This design was run with a modified .lib file in place of the original IHP SG13G2 PDK's. Gate delays, capacitances and power were changed (see the excerpt below), so these are not the results of the original IHP SG13G2. The PDK's .lef, .gds and wire RC files are unchanged.

<file path="src/rtl/enc_seq_pkg.sv">
// Shared K-codes, FSM state encoding and the CRC-8 byte step for the TX sequencer.
// The CRC step is MSB first over polynomial x^8+x^2+x+1.
package enc_seq_pkg;

    localparam logic [7:0] K28_5 = 8'hBC;  // comma / idle
    localparam logic [7:0] K27_7 = 8'hFB;  // start of frame
    localparam logic [7:0] K29_7 = 8'hFD;  // end of frame
    localparam logic [7:0] K23_7 = 8'hF7;  // fill on source underrun
    localparam logic [7:0] K28_0 = 8'h1C;  // clock-compensation skip

    typedef enum logic [2:0] {
        ALIGN,
        IDLE,
        DATA,
        CRC,
        EOF,
        EOF_DROP,
        DROP
    } state_t;

    function automatic logic [7:0] crc8_next(input logic [7:0] crc, input logic [7:0] din);
        logic [7:0] c;
        c = crc ^ din;
        for (int i = 0; i < 8; i++) begin
            c = c[7] ? ((c << 1) ^ 8'h07) : (c << 1);
        end
        return c;
    endfunction

endpackage

</file>
<file path="src/rtl/enc_seq_crc8.sv">
// Running CRC-8 over frame payload bytes; clr wins over en so SOF always starts from zero.
// Only instantiated when ENC_SEQ_CRC8_EN is defined.
module enc_seq_crc8
    import enc_seq_pkg::*;
(
    input  logic       clk,
    input  logic       rst,
    input  logic       clr,
    input  logic       en,
    input  logic [7:0] din,
    output logic [7:0] crc
);

    logic [7:0] crc_q, crc_d;

    always_comb begin
        crc_d = crc_q;
        if (clr) begin
            crc_d = 8'h00;
        end else if (en) begin
            crc_d = crc8_next(crc_q, din);
        end
    end

    always_ff @(posedge clk or posedge rst) begin
        if (rst) begin
            crc_q <= 8'h00;
        end else begin
            crc_q <= crc_d;
        end
    end

    assign crc = crc_q;

endmodule

</file>
<file path="src/rtl/enc_tx_sequencer.sv">
// 8B/10B TX character scheduler: comma alignment, SOF/data/EOF framing, idle commas and skips.
// Define ENC_SEQ_CRC8_EN to append a CRC-8 data character before EOF on non-truncated frames.
module enc_tx_sequencer
    import enc_seq_pkg::*;
#(
    parameter int ALIGN_LEN   = 16,
    parameter int SKIP_PERIOD = 1024,
    parameter int MAX_LEN     = 256
) (
    input  logic       clk,
    input  logic       rst,
    input  logic       en,
    input  logic [7:0] s_data,
    input  logic       s_valid,
    input  logic       s_last,
    output logic       s_ready,
    output logic [7:0] enc_data,
    output logic       enc_k,
    output logic       link_up,
    output logic       err_underrun,
    output logic       err_len
);

    localparam int AW = $clog2(ALIGN_LEN + 1);
    localparam int SW = $clog2(SKIP_PERIOD);
    localparam int LW = $clog2(MAX_LEN + 1);

`ifdef ENC_SEQ_CRC8_EN
    localparam state_t LAST_NEXT = CRC;
`else
    localparam state_t LAST_NEXT = EOF;
`endif

    state_t        state_q, state_d;
    logic [AW-1:0] align_cnt_q;
    logic [SW-1:0] skip_cnt_q;
    logic [LW-1:0] len_cnt_q;
    logic          skip_pend_q, link_up_q, err_u_q, err_l_q;
    logic [7:0]    enc_data_q, enc_data_d;
    logic          enc_k_q, enc_k_d;
    logic          xfer, align_done, skip_tc, at_max, skip_take, sof;

    assign xfer       = s_valid & s_ready;
    assign align_done = (align_cnt_q == AW'(ALIGN_LEN - 1));
    assign skip_tc    = link_up_q && (skip_cnt_q == SW'(SKIP_PERIOD - 1));
    assign at_max     = (len_cnt_q == LW'(MAX_LEN - 1));
    assign skip_take  = (state_q == IDLE) && skip_pend_q;
    // A pending skip always goes out before a new SOF so it never lands inside a frame.
    assign sof        = (state_q == IDLE) && !skip_pend_q && en && s_valid;

`ifdef ENC_SEQ_CRC8_EN
    logic [7:0] crc;

    enc_seq_crc8 u_crc (
        .clk (clk),
        .rst (rst),
        .clr (sof),
        .en  ((state_q == DATA) && xfer),
        .din (s_data),
        .crc (crc)
    );
`endif

    always_ff @(posedge clk or posedge rst) begin
        if (rst) begin
            state_q <= ALIGN;
        end else begin
            state_q <= state_d;
        end
    end

    always_comb begin
        state_d = state_q;
        case (state_q)
            ALIGN:    if (align_done) state_d = IDLE;
            IDLE:     if (sof) state_d = DATA;
            DATA: begin
                if (xfer) begin
                    if (s_last)      state_d = LAST_NEXT;
                    else if (at_max) state_d = EOF_DROP;
                end
            end
            CRC:      state_d = EOF;
            EOF:      state_d = IDLE;
            EOF_DROP: state_d = DROP;
            DROP:     if (xfer && s_last) state_d = IDLE;
            default:  state_d = ALIGN;
        endcase
    end

    always_comb begin
        s_ready    = 1'b0;
        enc_data_d = K28_5;
        enc_k_d    = 1'b1;
        case (state_q)
            IDLE: begin
                if (skip_pend_q)          enc_data_d = K28_0;
                else if (en && s_valid)   enc_data_d = K27_7;
            end
            DATA: begin
                s_ready = 1'b1;
                if (s_valid) begin
                    enc_data_d = s_data;
                    enc_k_d    = 1'b0;
                end else begin
                    enc_data_d = K23_7;
                end
            end
`ifdef ENC_SEQ_CRC8_EN
            CRC: begin
                enc_data_d = crc;
                enc_k_d    = 1'b0;
            end
`endif
            EOF, EOF_DROP: enc_data_d = K29_7;
            DROP:          s_ready    = 1'b1;
            default: ;
        endcase
    end

    always_ff @(posedge clk or posedge rst) begin
        if (rst) begin
            align_cnt_q <= '0;
            link_up_q   <= 1'b0;
            skip_cnt_q  <= '0;
            skip_pend_q <= 1'b0;
            len_cnt_q   <= '0;
            err_u_q     <= 1'b0;
            err_l_q     <= 1'b0;
            enc_data_q  <= K28_5;
            enc_k_q     <= 1'b1;
        end else begin
            enc_data_q <= enc_data_d;
            enc_k_q    <= enc_k_d;
            if (state_q == ALIGN) begin
                align_cnt_q <= align_cnt_q + AW'(1);
                if (align_done) link_up_q <= 1'b1;
            end
            if (link_up_q) begin
                skip_cnt_q <= skip_tc ? '0 : skip_cnt_q + SW'(1);
            end
            // A new terminal count outranks clearing an older request in the same cycle.
            if (skip_tc)        skip_pend_q <= 1'b1;
            else if (skip_take) skip_pend_q <= 1'b0;
            if (sof || state_q == EOF || state_q == EOF_DROP) begin
                len_cnt_q <= '0;
            end else if (state_q == DATA && xfer) begin
                len_cnt_q <= len_cnt_q + LW'(1);
            end
            if (state_q == DATA && !s_valid)                   err_u_q <= 1'b1;
            if (state_q == DATA && xfer && !s_last && at_max)  err_l_q <= 1'b1;
        end
    end

    assign enc_data     = enc_data_q;
    assign enc_k        = enc_k_q;
    assign link_up      = link_up_q;
    assign err_underrun = err_u_q;
    assign err_len      = err_l_q;

endmodule

</file>
<file path="config.mk">
export PLATFORM = ihp-sg13g2
export DESIGN_NAME = enc_tx_sequencer
export DESIGN_NICKNAME = d
export VERILOG_FILES = /design/src/rtl/enc_seq_pkg.sv /design/src/rtl/enc_seq_crc8.sv /design/src/rtl/enc_tx_sequencer.sv
export SDC_FILE = /design/constraint.sdc
export NUM_CORES = 1
export LEC_CHECK = 0
export BUFFER_PORTS_ARGS = -buffer_cell sg13g2_buf_2
export CAP_MARGIN = 20
export CELL_PAD_IN_SITES_DETAIL_PLACEMENT = 1
export CELL_PAD_IN_SITES_GLOBAL_PLACEMENT = 1
export CORE_ASPECT_RATIO = 0.75
export CORE_MARGIN = 22
export CORE_UTILIZATION = 46
export DETAILED_ROUTE_END_ITERATION = 8
export HOLD_SLACK_MARGIN = 0.03
export LIB_FILES = /design/modified/sg13g2_stdcell_typ_1p20V_25C.lib
export PLACE_DENSITY_LB_ADDON = 0.1
export SYNTH_ARGS = -nofsm -noshare
export SYNTH_HDL_FRONTEND = slang
export SYNTH_HIERARCHICAL = 1
export SYNTH_SLANG_ARGS = --single-unit
</file>
<file path="constraint.sdc">
create_clock -name clk -period 2.88 [get_ports clk]
set_input_delay 0.864 -clock clk [delete_from_list [all_inputs] [get_ports clk]]
set_output_delay 0.864 -clock clk [all_outputs]
set_load 0.005 [all_outputs]
</file>
<file path="ihp-sg13g2_excerpts/config.mk">
# Excerpt of ihp-sg13g2/config.mk
# A value set with ?= is a default, which the design's own settings replace.
export DONT_USE_CELLS += \
sg13g2_lgcp_1 \
sg13g2_sighold \
sg13g2_slgcp_1 \
sg13g2_dfrbp_2
export IO_PLACER_V ?= Metal2
export IO_PLACER_H ?= Metal3
export MIN_ROUTING_LAYER    ?= Metal2
export MAX_ROUTING_LAYER    ?= Metal5
</file>
<file path="ihp-sg13g2_excerpts/tech.lef">
# Excerpt of ihp-sg13g2/lef/sg13g2_tech.lef
LAYER Metal2
  TYPE ROUTING ;
  DIRECTION VERTICAL ;
  PITCH 0.48 ;
  WIDTH 0.20 ;
END Metal2
LAYER Metal3
  TYPE ROUTING ;
  DIRECTION HORIZONTAL ;
  PITCH 0.42 ;
  WIDTH 0.20 ;
END Metal3
LAYER Metal4
  TYPE ROUTING ;
  DIRECTION VERTICAL ;
  PITCH 0.48 ;
  WIDTH 0.20 ;
END Metal4
LAYER Metal5
  TYPE ROUTING ;
  DIRECTION HORIZONTAL ;
  PITCH 0.42 ;
  WIDTH 0.20 ;
END Metal5
# Excerpt of ihp-sg13g2/lef/sg13g2_stdcell.lef
SITE CoreSite
  CLASS CORE ;
  SIZE 0.48 BY 3.78 ;
END CoreSite
</file>
<file path="ihp-sg13g2_excerpts/setRC.tcl">
# Excerpt of ihp-sg13g2/setRC.tcl
# Resistance in kohm and capacitance in pF, per um of wire. Final timing uses extracted values instead.
set_layer_rc -layer Metal2 -resistance 2.53519E-03 -capacitance 1.69121E-04
set_layer_rc -layer Metal3 -resistance 1.54329E-03 -capacitance 1.82832E-04
set_layer_rc -layer Metal4 -resistance 6.31424E-04 -capacitance 1.66454E-04
set_layer_rc -layer Metal5 -resistance 6.84051E-04 -capacitance 8.57431E-05
set_wire_rc -signal -resistance 2.07259E-03 -capacitance 1.73072E-04
set_wire_rc -clock -resistance 2.48603E-03 -capacitance 1.44812E-04
</file>
<file path="ihp-sg13g2_excerpts/modified/cells.lib">
/* Modified .lib (not the original IHP SG13G2 values) */
/* Excerpt of the modified library that the flow read. Cells: for some kinds of gate, the type with
   the most instances after synthesis of the first run. It also covers part of the worst setup path
   after synthesis of the first run. Delay tables are given for some arcs of that path, cut to the
   rows and columns near its slews and loads. Where several tables fit an arc's edges, the slowest
   sets its delay; tables that set no delay on this path are left out. Further tables are examples,
   with their first few index points only. Everything else is left out. */
/* /design/modified/sg13g2_stdcell_typ_1p20V_25C.lib (modified) */
library (sg13g2_stdcell_typ_1p20V_25C) {
  delay_model : table_lookup;
  capacitive_load_unit (1,pf);
  leakage_power_unit : "1pW";
  time_unit : "1ns";
  voltage_unit : "1V";
  input_threshold_pct_fall : 50;
  input_threshold_pct_rise : 50;
  nom_voltage : 1.2;
  output_threshold_pct_fall : 50;
  output_threshold_pct_rise : 50;
  slew_lower_threshold_pct_fall : 20;
  slew_lower_threshold_pct_rise : 20;
  slew_upper_threshold_pct_fall : 80;
  slew_upper_threshold_pct_rise : 80;
  power_lut_template (POWER_7x7ds1) {
    variable_1 : input_transition_time;
    variable_2 : total_output_net_capacitance;
  }
  lu_table_template (TIMING_DELAY_7x7ds1) {
    variable_1 : input_net_transition;
    variable_2 : total_output_net_capacitance;
  }
  power_lut_template (passive_POWER_7x1ds1) {
    variable_1 : input_transition_time;
  }
  cell (sg13g2_a21oi_1) {
    area : 9.072;
    cell_leakage_power : 135.083;
    pin (Y) {
      direction : "output";
      function : "!((A1*A2)+B1)";
      max_capacitance : 0.3;
      timing () {
        related_pin : "A1";
        timing_sense : negative_unate;
        timing_type : combinational;
        cell_rise (TIMING_DELAY_7x7ds1) {
          index_1 ("0.0186, 0.0966");
          index_2 ("0.001, 0.0234");
          values ( \
            "0.0464411, 0.176916", \
            "0.0719213, 0.20905" \
          );
        }
      }
    }
    pin (A1) {
      direction : "input";
      capacitance : 0.00319476;
      rise_capacitance : 0.00316508;
      fall_capacitance : 0.00322444;
    }
    pin (A2) {
      direction : "input";
      capacitance : 0.00323246;
      rise_capacitance : 0.00328157;
      fall_capacitance : 0.00318335;
    }
    pin (B1) {
      direction : "input";
      capacitance : 0.00305099;
      rise_capacitance : 0.00312573;
      fall_capacitance : 0.00297626;
    }
  }
  cell (sg13g2_and2_1) {
    area : 9.072;
    cell_leakage_power : 158.251;
    pin (X) {
      direction : "output";
      function : "(A*B)";
      max_capacitance : 0.3;
      timing () {
        related_pin : "A";
        timing_sense : positive_unate;
        timing_type : combinational;
        cell_rise (TIMING_DELAY_7x7ds1) {
          index_1 ("0.0186, 0.0966, 0.174");
          index_2 ("0.001, 0.0234, 0.039");
          values ( \
            "0.0775681, 0.158046, 0.209178", \
            "0.11523, 0.196847, 0.24789", \
            "0.139945, 0.222528, 0.273836" \
          );
        }
      }
    }
    pin (A) {
      direction : "input";
      capacitance : 0.00335618;
      rise_capacitance : 0.00335857;
      fall_capacitance : 0.00335378;
    }
    pin (B) {
      direction : "input";
      capacitance : 0.00334768;
      rise_capacitance : 0.00341814;
      fall_capacitance : 0.00327722;
    }
  }
  cell (sg13g2_buf_1) {
    area : 7.2576;
    cell_leakage_power : 124.658;
    pin (X) {
      direction : "output";
      function : "A";
      max_capacitance : 0.3;
      timing () {
        related_pin : "A";
        timing_sense : positive_unate;
        timing_type : combinational;
        cell_rise (TIMING_DELAY_7x7ds1) {
          index_1 ("0.0186, 0.0966");
          index_2 ("0.001, 0.0234");
          values ( \
            "0.0606351, 0.140684", \
            "0.101229, 0.182058" \
          );
        }
      }
    }
    pin (A) {
      direction : "input";
      capacitance : 0.00289714;
      rise_capacitance : 0.00293469;
      fall_capacitance : 0.00285958;
    }
  }
  cell (sg13g2_dfrbpq_1) {
    area : 48.9888;
    cell_leakage_power : 735.143;
    pin (Q) {
      direction : "output";
      function : "IQ";
      max_capacitance : 0.3;
      timing () {
        related_pin : "CLK";
        timing_sense : non_unate;
        timing_type : rising_edge;
        cell_rise (TIMING_DELAY_7x7ds1) {
          index_1 ("0.0186, 0.0966");
          index_2 ("0.001, 0.0234, 0.039");
          values ( \
            "0.253225, 0.358921, 0.429093", \
            "0.31409, 0.420717, 0.491077" \
          );
        }
      }
    }
    pin (CLK) {
      direction : "input";
      capacitance : 0.00246502;
      rise_capacitance : 0.00264272;
      fall_capacitance : 0.00225769;
      internal_power () {
        rise_power (passive_POWER_7x1ds1) {
          index_1 ("0.0186, 0.0966");
          values ( \
            "0.019111, 0.0184427" \
          );
        }
      }
    }
    pin (D) {
      direction : "input";
      capacitance : 0.00126346;
      rise_capacitance : 0.00125448;
      fall_capacitance : 0.00127245;
    }
    pin (RESET_B) {
      direction : "input";
      capacitance : 0.00452713;
      rise_capacitance : 0.00453597;
      fall_capacitance : 0.00451976;
    }
    ff (IQ,IQN) {
      clear : "RESET_B'";
      clocked_on : "CLK";
      next_state : "D";
    }
  }
  cell (sg13g2_inv_1) {
    area : 5.4432;
    cell_leakage_power : 91.9847;
    pin (Y) {
      direction : "output";
      function : "!(A)";
      max_capacitance : 0.3;
      timing () {
        related_pin : "A";
        timing_sense : negative_unate;
        timing_type : combinational;
        cell_fall (TIMING_DELAY_7x7ds1) {
          index_1 ("0.0186, 0.0966");
          index_2 ("0.001, 0.0234");
          values ( \
            "0.0365862, 0.132753", \
            "0.0730189, 0.216844" \
          );
        }
      }
    }
    pin (A) {
      direction : "input";
      capacitance : 0.00352696;
      rise_capacitance : 0.00359062;
      fall_capacitance : 0.00346332;
    }
  }
  cell (sg13g2_mux2_1) {
    area : 18.144;
    cell_leakage_power : 197.071;
    pin (X) {
      direction : "output";
      function : "(!S*A0)+(S*A1)";
      max_capacitance : 0.3;
      timing () {
        related_pin : "A0";
        timing_sense : positive_unate;
        timing_type : combinational;
        cell_rise (TIMING_DELAY_7x7ds1) {
          index_1 ("0.0186, 0.0966, 0.174");
          index_2 ("0.001, 0.0234, 0.039");
          values ( \
            "0.0878716, 0.166418, 0.21579", \
            "0.127371, 0.206288, 0.255768", \
            "0.154251, 0.234161, 0.283799" \
          );
        }
      }
    }
    pin (A0) {
      direction : "input";
      capacitance : 0.00336447;
      rise_capacitance : 0.00341584;
      fall_capacitance : 0.00331308;
    }
    pin (A1) {
      direction : "input";
      capacitance : 0.00349038;
      rise_capacitance : 0.00354155;
      fall_capacitance : 0.00343921;
    }
    pin (S) {
      direction : "input";
      capacitance : 0.00611088;
      rise_capacitance : 0.00616687;
      fall_capacitance : 0.00605488;
    }
  }
  cell (sg13g2_nand2_1) {
    area : 7.2576;
    cell_leakage_power : 112.931;
    pin (Y) {
      direction : "output";
      function : "!(A*B)";
      max_capacitance : 0.3;
    }
    pin (A) {
      direction : "input";
      capacitance : 0.00303023;
      rise_capacitance : 0.00307402;
      fall_capacitance : 0.00298643;
    }
    pin (B) {
      direction : "input";
      capacitance : 0.00312703;
      rise_capacitance : 0.00325083;
      fall_capacitance : 0.00300321;
    }
  }
  cell (sg13g2_nand3_1) {
    area : 9.072;
    pin (Y) {
      direction : "output";
      function : "!(A*B*C)";
      max_capacitance : 0.3;
      timing () {
        related_pin : "C";
        timing_sense : negative_unate;
        timing_type : combinational;
        cell_fall (TIMING_DELAY_7x7ds1) {
          index_1 ("0.174, 0.3294, 0.6408");
          index_2 ("0.001, 0.0234");
          values ( \
            "0.123862, 0.310227", \
            "0.152829, 0.366332", \
            "0.190624, 0.459259" \
          );
        }
      }
    }
    pin (A) {
      direction : "input";
      capacitance : 0.00302376;
      rise_capacitance : 0.00306153;
      fall_capacitance : 0.00298599;
    }
    pin (B) {
      direction : "input";
      capacitance : 0.00315996;
      rise_capacitance : 0.00327066;
      fall_capacitance : 0.00304927;
    }
    pin (C) {
      direction : "input";
      capacitance : 0.00312813;
      rise_capacitance : 0.00325526;
      fall_capacitance : 0.00300099;
    }
  }
  cell (sg13g2_nor2_1) {
    area : 7.2576;
    cell_leakage_power : 67.9973;
    pin (Y) {
      direction : "output";
      function : "!(A+B)";
      max_capacitance : 0.3;
    }
    pin (A) {
      direction : "input";
      capacitance : 0.00328393;
      rise_capacitance : 0.00325315;
      fall_capacitance : 0.00331471;
    }
    pin (B) {
      direction : "input";
      capacitance : 0.00315258;
      rise_capacitance : 0.00323219;
      fall_capacitance : 0.00307297;
    }
  }
  cell (sg13g2_nor4_2) {
    area : 21.7728;
    pin (Y) {
      direction : "output";
      function : "!(A+B+C+D)";
      max_capacitance : 0.6;
      timing () {
        related_pin : "B";
        timing_sense : negative_unate;
        timing_type : combinational;
        cell_rise (TIMING_DELAY_7x7ds1) {
          index_1 ("0.0186, 0.0966");
          index_2 ("0.001, 0.0468");
          values ( \
            "0.138323, 0.495572", \
            "0.171304, 0.53028" \
          );
        }
      }
    }
    pin (A) {
      direction : "input";
      capacitance : 0.00621959;
      rise_capacitance : 0.00614774;
      fall_capacitance : 0.00629143;
    }
    pin (B) {
      direction : "input";
      capacitance : 0.00617453;
      rise_capacitance : 0.00615579;
      fall_capacitance : 0.00619326;
    }
    pin (C) {
      direction : "input";
      capacitance : 0.00612582;
      rise_capacitance : 0.00615616;
      fall_capacitance : 0.00609549;
    }
    pin (D) {
      direction : "input";
      capacitance : 0.00597669;
      rise_capacitance : 0.00617617;
      fall_capacitance : 0.0057772;
    }
  }
  cell (sg13g2_o21ai_1) {
    area : 9.072;
    cell_leakage_power : 92.4472;
    pin (Y) {
      direction : "output";
      function : "!((A1+A2)*B1)";
      max_capacitance : 0.3;
      timing () {
        related_pin : "A1";
        timing_sense : negative_unate;
        timing_type : combinational;
        cell_rise (TIMING_DELAY_7x7ds1) {
          index_1 ("0.0186, 0.0966");
          index_2 ("0.001, 0.0234, 0.039");
          values ( \
            "0.0935781, 0.313078, 0.463378", \
            "0.133488, 0.358445, 0.509141" \
          );
        }
      }
      internal_power () {
        related_pin : "B1";
        rise_power (POWER_7x7ds1) {
          index_1 ("0.0186, 0.0966");
          index_2 ("0.001, 0.0234, 0.039");
          values ( \
            "0.00217494, 0.00283448, 0.00282469", \
            "0.00197797, 0.00253137, 0.00258141" \
          );
        }
      }
    }
    pin (A1) {
      direction : "input";
      capacitance : 0.00418072;
      rise_capacitance : 0.00429558;
      fall_capacitance : 0.00406586;
    }
    pin (A2) {
      direction : "input";
      capacitance : 0.00414234;
      rise_capacitance : 0.00437415;
      fall_capacitance : 0.00391054;
    }
    pin (B1) {
      direction : "input";
      capacitance : 0.00397994;
      rise_capacitance : 0.00409153;
      fall_capacitance : 0.00386835;
    }
  }
  cell (sg13g2_or2_1) {
    area : 9.072;
    cell_leakage_power : 95.3628;
    pin (X) {
      direction : "output";
      function : "(A+B)";
      max_capacitance : 0.3;
      timing () {
        related_pin : "A";
        timing_sense : positive_unate;
        timing_type : combinational;
        cell_rise (TIMING_DELAY_7x7ds1) {
          index_1 ("0.0186, 0.0966");
          index_2 ("0.001, 0.0234");
          values ( \
            "0.0670764, 0.145586", \
            "0.111301, 0.190433" \
          );
        }
      }
    }
    pin (A) {
      direction : "input";
      capacitance : 0.00264156;
      rise_capacitance : 0.00263145;
      fall_capacitance : 0.00265166;
    }
    pin (B) {
      direction : "input";
      capacitance : 0.00245792;
      rise_capacitance : 0.00251339;
      fall_capacitance : 0.00240244;
    }
  }
  cell (sg13g2_xnor2_1) {
    area : 14.5152;
    cell_leakage_power : 235.668;
    pin (Y) {
      direction : "output";
      function : "!(A^B)";
      max_capacitance : 0.3;
      internal_power () {
        related_pin : "B";
        rise_power (POWER_7x7ds1) {
          index_1 ("0.0186, 0.0966");
          index_2 ("0.001, 0.0234, 0.039");
          values ( \
            "0.0103411, 0.0102981, 0.0100635", \
            "0.00990271, 0.0101077, 0.0100579" \
          );
        }
      }
    }
    pin (A) {
      direction : "input";
      capacitance : 0.00663371;
      rise_capacitance : 0.00667288;
      fall_capacitance : 0.00659455;
    }
    pin (B) {
      direction : "input";
      capacitance : 0.00600421;
      rise_capacitance : 0.00602934;
      fall_capacitance : 0.00597907;
    }
  }
  cell (sg13g2_xor2_1) {
    area : 14.5152;
    pin (X) {
      direction : "output";
      function : "(A^B)";
      max_capacitance : 0.3;
      timing () {
        related_pin : "B";
        timing_sense : positive_unate;
        timing_type : combinational;
        when : "!A";
        cell_fall (TIMING_DELAY_7x7ds1) {
          index_1 ("0.0186, 0.0966, 0.174");
          index_2 ("0.001, 0.0234");
          values ( \
            "0.150594, 0.263889", \
            "0.208651, 0.324633", \
            "0.248185, 0.367086" \
          );
        }
      }
    }
    pin (A) {
      direction : "input";
      capacitance : 0.00677942;
      rise_capacitance : 0.00686011;
      fall_capacitance : 0.00669872;
    }
    pin (B) {
      direction : "input";
      capacitance : 0.00606002;
      rise_capacitance : 0.00615579;
      fall_capacitance : 0.00596425;
    }
  }
}
</file>
(results with the modified .lib)
**Word-level counts from Yosys, hierarchy flattened**

Cells that the tools add are included.

- Add/sub/neg operators: 3
- Bitwise logic cells: 1
- Equal/unequal tests: 14
- Mux-type cells: 19
- Reduce and logical (&&, ||, !) cells: 23

Operators with widths:

| operator | number |
|---|---|
| 8-bit one-hot mux with 3 select lines | 1 |
| 3-bit one-hot mux with 7 select lines | 1 |
| 3-bit 2-to-1 mux | 6 |
| 9-bit 2-to-1 mux | 2 |
| 8-bit 2-to-1 mux | 2 |
| 1-bit logical AND | 11 |
| 10-bit by 1-bit adder with 10-bit output, second input constant | 1 |
| 10-bit == test, second input constant | 1 |
| 10-bit 2-to-1 mux | 1 |
| 9-bit by 1-bit adder with 9-bit output, second input constant | 1 |
| 3-bit == test, second input constant | 3 |
| 9-bit by 8-bit == test with 1-bit output, second input constant | 1 |
| 2-bit inequality test, second input constant | 4 |
| 7-bit 2-to-1 mux | 1 |
| 3-bit by 2-bit == test with 1-bit output, second input constant | 2 |
| 5-bit by 1-bit adder with 5-bit output, second input constant | 1 |
| 5-bit by 4-bit == test with 1-bit output, second input constant | 1 |
| 1-bit 2-to-1 mux | 5 |
| 5-bit AND reduction | 1 |
| 2-bit nonzero test | 2 |
| 2-bit OR reduction | 2 |
| 3-bit by 1-bit == test with 1-bit output, second input constant | 1 |
| 1-bit zero test | 3 |
| 3-bit zero test | 1 |
| other kinds (4) | 5 |

- Word-level logic and storage cells: 70
- Bits of input ports: 13
- Register bits: 40
- Output and inout bits: 13

**Depth between registers and ports, before layout**

Gate-level depths: netlist of the first run.

- Depth in word-level cells: 7
- Mapped depth: 7
- Mapped depth without buffers: 7

**Least setup slack after synthesis of the first run**

No wires, ideal clock.

- Path kind: input -> register
- From: input port s_valid
- To: register len_cnt_q[6]
- Arrival: 1754 ps
- Path buffers: 0
- Setup time: 209 ps
- Slack: 917 ps
- Stages: 5
- Data required time: 2671 ps
- Cell sequence: inv_1 > nor4_2 > nand3_1 > xor2_1 > nor2_1

- Word-level cells in the longest chain between the ends: 4
- Elaborated cells between the ends (all ways): 7
- Classes of those cells: mux (1); bitwise (1); reduce/logical (5)

Ends and longest elaborated chain:

| element | RTL line | RTL |
|---|---|---|
| from (decl) | enc_tx_sequencer.sv:14 | `input logic s_valid,` |
| 1-bit logical AND | enc_tx_sequencer.sv:49 | `assign sof = (state_q == IDLE) && !skip_pend_q && en && s_valid;` |
| 1-bit logical OR (2 in series) | enc_tx_sequencer.sv:145 | `if (sof \|\| state_q == EOF \|\| state_q == EOF_DROP) begin` |
| 9-bit 2-to-1 mux / 2-bit nonzero test (equally long branches) | n/a |  |
| to (signal assigned) | enc_tx_sequencer.sv:148 | `len_cnt_q <= len_cnt_q + LW'(1);` |
| to (decl) | enc_tx_sequencer.sv:37 | `logic [LW-1:0] len_cnt_q;` |

Parallel ways exist; a longest one is shown, timed or not.
A chain may end at the register's enable or synchronous reset.

**Final worst setup path of the first run**

- From: input port s_valid
- To: register len_cnt_q[7]

Same word-level chain as after synthesis.

**Use of the excerpt's cells after synthesis of the first run**

Instances and area:

| cell type | number | area (um2) |
|---|---|---|
| dfrbpq_1 | 40 | 1959.6 |
| o21ai_1 | 17 | 154.2 |
| inv_1 | 16 | 87.1 |
| nand2_1 | 14 | 101.6 |
| xnor2_1 | 12 | 174.2 |
| xor2_1 | 9 | 130.6 |
| nand3_1 | 9 | 81.6 |
| nor2_1 | 8 | 58.1 |
| a21oi_1 | 4 | 36.3 |
| and2_1 | 3 | 27.2 |
| or2_1 | 3 | 27.2 |
| nor4_2 | 1 | 21.8 |
| mux2_1 | 1 | 18.1 |
| buf_1 | 1 | 7.3 |
| other types (12) | 27 | 306.6 |
| total | 165 | 3191.5 |

**Worst setup path after synthesis of the first run, arc by arc**

No wires, ideal clock.

- Path kind: input -> register
- Arrival at the input port: 0.8640 ns

Arcs:

| cell type | timing arc | edge in and out | input transition (ns) | load capacitance (pF) | arc delay (ns) | arrival at the output (ns) |
|---|---|---|---|---|---|---|
| inv_1 | A to Y | rise to fall | 0.0000 | 0.0143 | 0.0783 | 0.9423 |
| nor4_2 | B to Y | fall to rise | 0.0837 | 0.0187 | 0.3044 | 1.2467 |
| nand3_1 | C to Y | rise to fall | 0.3034 | 0.0060 | 0.1943 | 1.4410 |
| xor2_1 | B to X | fall to fall | 0.1222 | 0.0031 | 0.2326 | 1.6736 |
| nor2_1 | B to Y | fall to rise | 0.1066 | 0.0012 | 0.0801 | 1.7536 |

- Arrival: 1.7536 ns
- Data required time: 2.6706 ns
- Slack: 0.9169 ns

(results with the modified .lib)
==> impl_metrics.ini, run 1 <==
[outcome]
status = finished, final reports clean

[sta]
period_needed_ns = 2.13
finalHoldViolCount = 0
drv_fanout = 0
finalSetupViolCount = 0
holdWs_ns = 0.437
fmax_mhz = 470
slew_headroom = 0.824
rsz0062_at_grt = no
tns_ns = 0
tightest_slew_ns = 0.442
worst_slack_ns = 0.750
period_share = 0.739
slew_viol_final = 0
skew_ns = 0.00529

[power_and_ir_drop]
irDropWorstVdd_mv = 3.16
powerDensity_mw_per_mm2 = 581
p_leak_nw = 206

[critical_path]
path_cells = buf_2 -> buf_1 -> nand3b_1 -> o21ai_1 -> nor2b_1 -> buf_1 -> nand3b_1 -> o21ai_1
cp_data_arrival_time_ns = 2.23
crit_path_max_fanout = 8
cp_slowest_stage_delay_ns = 0.27
end_kind = flip-flop
critical_path.startpoint_type = primary input
crit_type = in -> reg
cp.required_ns = 2.98
crit_path_top_delay_cell = nor2b_1

[synthesis]
synth.distinct_cells = 26
ys_warn_count = 3
yosysSeqAreaShare = 0.614
synthFlopType = dfrbpq_1
syn_nets = 178
netlist_area_mm2 = 0.00319
netlist_instances = 165
syn_avg_cell_area_um2 = 19.3
ys_seq_elements = 40

[cells_and_area]
fin_nets = 222
final_cells = 207
syn_to_final_growth_pct = 13.1
nFillCells = 423
antenna_cells = 0
drive_gt1_frac = 0.198

[job]
max_cap_viol_count = 0

[place]
port-buffer-count = 25
place_congestion = 0.515
post-dp-hpwl_um = 4310
pre_cts_ws_ns = 0.411
placedCellCount = 198

[routing]
dr.first_iter.drc_count = 72
wl_um = 5530
drt.antenna.violating_nets = 0
wl_per_cell_um = 26.7
route.vias.total = 1267
first_pass_iters = 4
via_per_inst = 6.12
route.detailed.drc = 0

[floorplan]
die_h_um = 116
num_rows = 18
start_util = 0.489
die_area_mm2 = 0.0163
core_area_mm2 = 0.00653
die_w_um = 140
ioPinCount = 26
tapCellCount = 0

[clock_network]
cts_buffer_depth = 2
cts-buffers-inserted = 9
htreeDepth = 3
post_cts_resized = 0
cts_tree = built
cts.sinks = 40
cts_setup_buffers = 0
holdBufCountCts = 0
clk_latency_ns = 0.31
clk_pin_slew_ns = 0.05
root_buffer = buf_4

[global_route]
grt_util_all_layers = 0.0501
first_global_vias = 1351
grt_pass1_wl_um = 8740
grt-ovfl-total = 0
antenna_found_initial = 0
grt_start_max_net_pins = 9

[worst_hold_path]
worst_hold_path_type = reg -> reg
[power by group]
part           internal (W)  total [W]  switching (W)
registers           0.00151    0.00157      0.0000554
clock network      0.000126   0.000243       0.000116
logic              0.000152   0.000290       0.000138
total               0.00179    0.00210       0.000310
[layout by cell type, fill, tap and decap left out, types with 2 or more instances in the layout]
master    instances
nor2_1            8
buf_2            27
dfrbpq_1         40
xor2_1            9
xnor2_1          12
nand2_1          14
and2_1            3
buf_1             7
nand3_1           9
nor2b_1           3
inv_4             3
nor4_1            3
nand4_1           5
buf_4             9
or2_1             3
a21o_1            2
nor3_1            2
o21ai_1          17
a21oi_1           4
nand3b_1          4
inv_1            16
[worst max-delay path, delay by kind of cell]
kind | cells | cell delay (ns)
simple gates | 3 | 0.59
compound gates | 2 | 0.26
buf+inv | 3 | 0.52
[state kept, by name (all words and copies together), names as in the netlist]
register	flops
align_cnt_q	5
enc_data	8
enc_k	1
err_len	1
err_underrun	1
len_cnt_q	9
link_up	1
skip_cnt_q	10
skip_pend_q	1
state_q	3
[per-layer routing]
layer,global-route usage,wire length (um),vias up
Metal1,-,-,668
Metal2,0.125,2900,584
Metal3,0.0805,2570,13
Metal4,0,38,2
Metal5,0,20,-
[per-stage QoR]
stage	utilization	power, W	area [um2]
6_report	0.553	0.00210	3610
5_1_grt	0.553	0.00216	3610
4_1_cts	0.553	0.00211	3610
3_5_place_dp	0.533	0.00188	3480
3_3_place_gp	0.533	0.00186	3480
2_1_floorplan	-	0.00178	3190
[final timing paths]
| path | to | startpoint | cells past startpoint | slack, ns |
|---|---|---|---|---|
| min reg2reg | err_len | err_len | 1 | 0.44 |
| max reg2reg | len_cnt_q[3] | state_q[1] | 7 | 0.79 |
| min | err_len | err_len | 1 | 0.44 |
| max | len_cnt_q[7] | s_valid | 8 | 0.75 |
| min in group asynchronous | state_q[0] | rst | 2 | 1.15 |
| max in group asynchronous | enc_k | rst | 4 | 1.19 |
[cells in the mapped netlist (2+ instances only)]
library cell,count,area [um2]
nor2b_1,3,27.2
a21o_1,2,25.4
inv_1,16,87.1
o21ai_1,17,154
dfrbpq_1,40,1960
nor3_1,2,18.1
nand2_1,14,102
nand3_1,9,81.6
a21oi_1,4,36.3
xor2_1,9,131
nor2_1,8,58.1
or2_1,3,27.2
nand4_1,5,54.4
nor4_1,3,32.7
nand3b_1,4,50.8
xnor2_1,12,174
inv_4,3,32.7
and2_1,3,27.2
[cells by family (layout without fill, tap and decap cells)]
group | Yosys count | count (layout) | synth area share
mux | 1 | 1 | 0.00569
buf+inv | 20 | 62 | 0.0398
simple gates | 60 | 60 | 0.177
flops | 40 | 40 | 0.614
xor+xnor | 21 | 21 | 0.0955
compound gates | 23 | 23 | 0.0677
[layout make-up]
cell class              instances  area (um2)  share of cell area
multi-input cells             105        1100               0.306
flip-flops and latches         40        1960               0.543
repair buffers                 34         296              0.0819
clock buffers                   9         131              0.0362
inverters                      19         120              0.0332
Note: power is estimated with default switching activity, not from simulation.
==> run 2, diff against run 1 <==
==> constraint.sdc (replaced) <==
create_clock -name clk -period 2.1 [get_ports clk]
set_input_delay 0.63 -clock clk [delete_from_list [all_inputs] [get_ports clk]]
set_output_delay 0.63 -clock clk [all_outputs]
set_load 0.005 [all_outputs]
(results with the modified .lib)
==> impl_metrics.ini, run 2 (synthesis results as in run 1) <==
[outcome]
status = finished, final reports clean

[sta]
period_needed_ns = 1.88
finalHoldViolCount = 0
tightest_slew_ns = 0.438
drv_fanout = 0
skew_ns = 0.00586
slew_viol_final = 0
period_share = 0.896
finalSetupViolCount = 0
slew_headroom = 0.825
worst_slack_ns = 0.219
tns_ns = 0
rsz0062_at_grt = no
fmax_mhz = 532

[worst_hold_path]
worst_hold_path_type = reg -> reg

[clock_network]
cts.sinks = 40
cts_tree = built
cts-buffers-inserted = 9
cts_buffer_depth = 2
htreeDepth = 3
clk_pin_slew_ns = 0.05
holdBufCountCts = 0
clk_latency_ns = 0.30
root_buffer = buf_4

[power_and_ir_drop]
powerDensity_mw_per_mm2 = 784
irDropWorstVdd_mv = 5.58
p_leak_nw = 200

[cells_and_area]
drive_gt1_frac = 0.194
syn_to_final_growth_pct = 15.6
fin_nets = 232
nFillCells = 414
final_area_mm2 = 0.00369
antenna_cells = 0
largest_register_ffs = 10
top_register = skip_cnt_q
layout_commonest_cell = dfrbpq_1
final_cell_mix = dfrbpq_1, buf_2, o21ai_1, buf_1, inv_1

[floorplan]
die_h_um = 116
die_area_mm2 = 0.0163
start_util = 0.489
die_w_um = 140
tapCellCount = 0
ioPinCount = 26
core_area_mm2 = 0.00653
num_rows = 18

[routing]
via_per_inst = 5.96
route.vias.total = 1293
route.detailed.drc = 0
wl_per_cell_um = 25.2
drt.antenna.violating_nets = 0
first_pass_iters = 4
wl_um = 5460
dr.first_iter.drc_count = 84

[critical_path]
critical_path.startpoint_type = flip-flop
cp_data_arrival_time_ns = 1.96
cp_slowest_stage_delay_ns = 0.40
crit_path_top_delay_cell = dfrbpq_1
end_kind = flip-flop
cp.required_ns = 2.18
crit_type = reg -> reg
path_cells = nand4_1 -> nor4_2 -> buf_2 -> nand3_1 -> xor2_1 -> nor2_1
crit_path_max_fanout = 6

[global_route]
antenna_found_initial = 0
grt_pass1_wl_um = 8910
grt_start_max_net_pins = 9
grt_util_all_layers = 0.0500
first_global_vias = 1436
grt-ovfl-total = 0

[place]
place_congestion = 0.507
port-buffer-count = 25
post-dp-hpwl_um = 4250
placed_cell_area_mm2 = 0.00354
pre_cts_ws_ns = 0.0719

[job]
max_cap_viol_count = 0
[run 2: metal layers]
| layer | up-vias | GRT usage | wire length, um |
|---|---|---|---|
| Metal1 | 688 | - | - |
| Metal2 | 601 | 0.122 | 2860 |
| Metal3 | 4 | 0.0822 | 2580 |
| Metal4 | 0 | 0 | 18 |
| Metal5 | - | 0 | 0 |
[run 2: area by class of cell]
type | count | area [um2] | area share
flip-flops and latches | 40 | 1960 | 0.531
clock buffers | 9 | 131 | 0.0354
inverters | 19 | 122 | 0.0329
multi-input cells | 105 | 1100 | 0.299
repair buffers | 44 | 374 | 0.101
[run 2: repair_timing]
item / in CTS / in global routing
gates resized for setup: 0 / 0
setup endpoints to repair: 0 / 1
setup buffers: 0 / 2
[run 2: worst paths after layout]
| check | end | from | slack [ns] | depth (start not counted) |
|---|---|---|---|---|
| min in group asynchronous | skip_cnt_q[0] | rst | 0.79 | 2 |
| max reg2reg | len_cnt_q[6] | len_cnt_q[0] | 0.22 | 6 |
| max | len_cnt_q[6] | len_cnt_q[0] | 0.22 | 6 |
| min reg2reg | err_len | err_len | 0.43 | 1 |
| min | err_len | err_len | 0.43 | 1 |
| max in group asynchronous | len_cnt_q[1] | rst | 0.76 | 4 |
[run 2: power breakdown]
group          internal (W)  total [W]  switching (W)
sequential          0.00207    0.00214      0.0000702
clock              0.000173   0.000329       0.000156
combinational      0.000225   0.000424       0.000199
[run 2: worst max-delay path: cells and delay by family, from the launching register on]
kind	cells	cell delay [ns]
buf+inv	1	0.18
simple gates	4	0.83
flops	1	0.40
xor+xnor	1	0.25
[run 2: through the flow]
step / utilization / cells / hold slack (ns) / power [W]
final: 0.565 / 217 / 0.431 / 0.00289
after global routing: 0.565 / 217 / 0.462 / 0.00299
after CTS: 0.563 / 215 / 0.440 / 0.00291
after detailed placement: 0.543 / 206 / 0.416 / 0.00259
after global placement: 0.543 / 206 / 0.415 / 0.00257
after floorplan: - / 165 / 0.405 / 0.00243
==> run 3, diff against run 2 <==
--- a/config.mk
+++ b/config.mk
@@ -11,7 +11,7 @@
 export CELL_PAD_IN_SITES_GLOBAL_PLACEMENT = 1
 export CORE_ASPECT_RATIO = 0.75
 export CORE_MARGIN = 22
-export CORE_UTILIZATION = 46
+export CORE_UTILIZATION = 41
 export DETAILED_ROUTE_END_ITERATION = 8
 export HOLD_SLACK_MARGIN = 0.03
 export LIB_FILES = /design/modified/sg13g2_stdcell_typ_1p20V_25C.lib
==> constraint.sdc (replaced) <==
create_clock -name clk -period 1.5 [get_ports clk]
set_input_delay 0.45 -clock clk [delete_from_list [all_inputs] [get_ports clk]]
set_output_delay 0.45 -clock clk [all_outputs]
set_load 0.005 [all_outputs]
(results with the modified .lib)
==> impl_metrics.ini, run 3 (synthesis results as in run 1) <==
[outcome]
status = finished, violations left
violations = negative setup slack

[power_and_ir_drop]
internal_power_w = 0.00365
power.share.sequential = 0.685
p_sw_frac = 0.159
p_leak_nw = 244
switchingPower_w = 0.000691
powerDensity_mw_per_mm2 = 1040
power_w = 0.00434
pwr-share-comb = 0.185
pwr-share-clk = 0.129
irDropWorstVdd_mv = 12.7

[critical_path]
crit_path_max_fanout = 2
crit_type = reg -> reg
cp.required_ns = 1.59
r2r-end = len_cnt_q[3]
critical_path.startpoint_type = flip-flop
cp_data_arrival_time_ns = 1.85
path_cells = nand2b_2 -> inv_4 -> nand3_1 -> inv_4 -> nand4_1 -> xor2_1 -> nor2_1
r2r-start = state_q[0]
reg2reg_slack_ns = -0.26
r2r_cells = 7
cp_slowest_stage_delay_ns = 0.31
cp_common_cell = inv_4
end_kind = flip-flop
crit_path_top_delay_cell = dfrbpq_2

[floorplan]
core_area_mm2 = 0.00769
tapCellCount = 0
die_h_um = 120
start_util = 0.415
num_rows = 20
ioPinCount = 26
die_area_mm2 = 0.0176
die_w_um = 146

[global_route]
grt_start_max_net_pins = 9
grt_util_all_layers = 0.0521
antenna_found_initial = 0
grt-busiest-layer = Metal2
use_metal4 = 0
grt-ovfl-total = 0
grt_util_metal2 = 0.139
grt_pass1_wl_um = 9900
first_global_vias = 1547
grt.metal3_usage = 0.0782

[cells_and_area]
final_core_util = 0.544
largest_register_ffs = 10
antenna_cells = 0
top_register = skip_cnt_q
fin_nets = 277
syn_to_final_growth_pct = 31.2
final_cell_mix = buf_1, buf_2, dfrbpq_1
final_area_mm2 = 0.00419
drive_gt1_frac = 0.275
layout_commonest_cell = buf_1

[sta]
skew_ns = 0.00831
period_needed_ns = 1.76
drv_fanout = 0
period_share = 1.18
finalSetupViolCount = 13
slew_viol_final = 0
rsz0062_at_grt = yes
tightest_slew_ns = 0.302
fmax_mhz = 567
tns_ns = -2.01
worst_slack_ns = -0.265
finalHoldViolCount = 0
slew_headroom = 0.880

[clock_network]
cts_buffer_depth = 2
cts-buffers-inserted = 9
clk_pin_slew_ns = 0.06
root_buffer = buf_4
htreeDepth = 3
holdBufCountCts = 0
clk_latency_ns = 0.31
cts.sinks = 40
cts_tree = built

[place]
port-buffer-count = 25
place_congestion = 0.521
post-dp-hpwl_um = 4810
placed_cell_area_mm2 = 0.00386
pre_cts_ws_ns = -0.300

[routing]
dr.first_iter.drc_count = 64
via_per_inst = 5.32
wl_per_cell_um = 23.1
route.detailed.drc = 0
drt.antenna.violating_nets = 0
first_pass_iters = 4
route.vias.total = 1432
wl_um = 6220

[worst_hold_path]
whs_path_depth = 2
hold_start = s_data[4]
holdPathEnd = enc_data[4]
worst_hold_path_type = in -> reg

[job]
max_cap_viol_count = 0
[run 3: how the worst max path moves through the flow]
| stage | start | to | slack, ns | depth (start not counted) |
|---|---|---|---|---|
| 4_1_cts | state_q[0] | len_cnt_q[3] | -0.26 | 7 |
| 6_report | state_q[0] | len_cnt_q[3] | -0.26 | 7 |
| 5_1_grt | state_q[0] | len_cnt_q[3] | -0.35 | 7 |
| 2_1_floorplan | state_q[0] | len_cnt_q[3] | -0.17 | 7 |
| 3_5_place_dp | s_valid | len_cnt_q[6] | -0.30 | 6 |
| 3_3_place_gp | s_valid | len_cnt_q[6] | -0.21 | 6 |
[run 3: power groups by stage]
stage | clock (W) | combinational (W) | sequential (W)
2_1_floorplan | 0 | 0.000395 | 0.00303
3_3_place_gp | 0 | 0.000711 | 0.00300
3_5_place_dp | 0 | 0.000740 | 0.00301
4_1_cts | 0.000579 | 0.000766 | 0.00297
5_1_grt | 0.000622 | 0.000875 | 0.00298
6_report | 0.000561 | 0.000805 | 0.00298
[run 3: worst max-delay path, delay by kind of cell (launching register included)]
family | cells | cell delay (ns)
xor gates and xnor gates | 1 | 0.30
buffers and inverters | 2 | 0.17
DFF | 1 | 0.31
and+or+nand+nor | 4 | 0.75
[run 3: timing repair]
action / CTS / global route
setup endpoints to repair: 18 / 23
pin swaps: 15 / 12
resized for setup: 6 / 12
setup buffers: 5 / 7
[run 3: metrics by stage]
step,cells,hold WS (ns)
after CTS,263,0.285
final,269,0.301
after detailed placement,242,0.421
after global placement,242,0.415
after floorplan,165,0.405
after global routing,269,0.287
[run 3: area by class of cell]
class                      instances  area [um2]
clock buffer                      16         181
fill                             522        3510
inverter                          19         123
multi-input combinational        105        1140
sequential                        40        1980
timing repair buffer              89         764
[run 3: per-layer routing]
layer / vias to the layer above / wire length (um)
Metal5: - / 0
Metal1: 789 / -
Metal3: 10 / 2760
Metal2: 633 / 3420
Metal4: 0 / 41
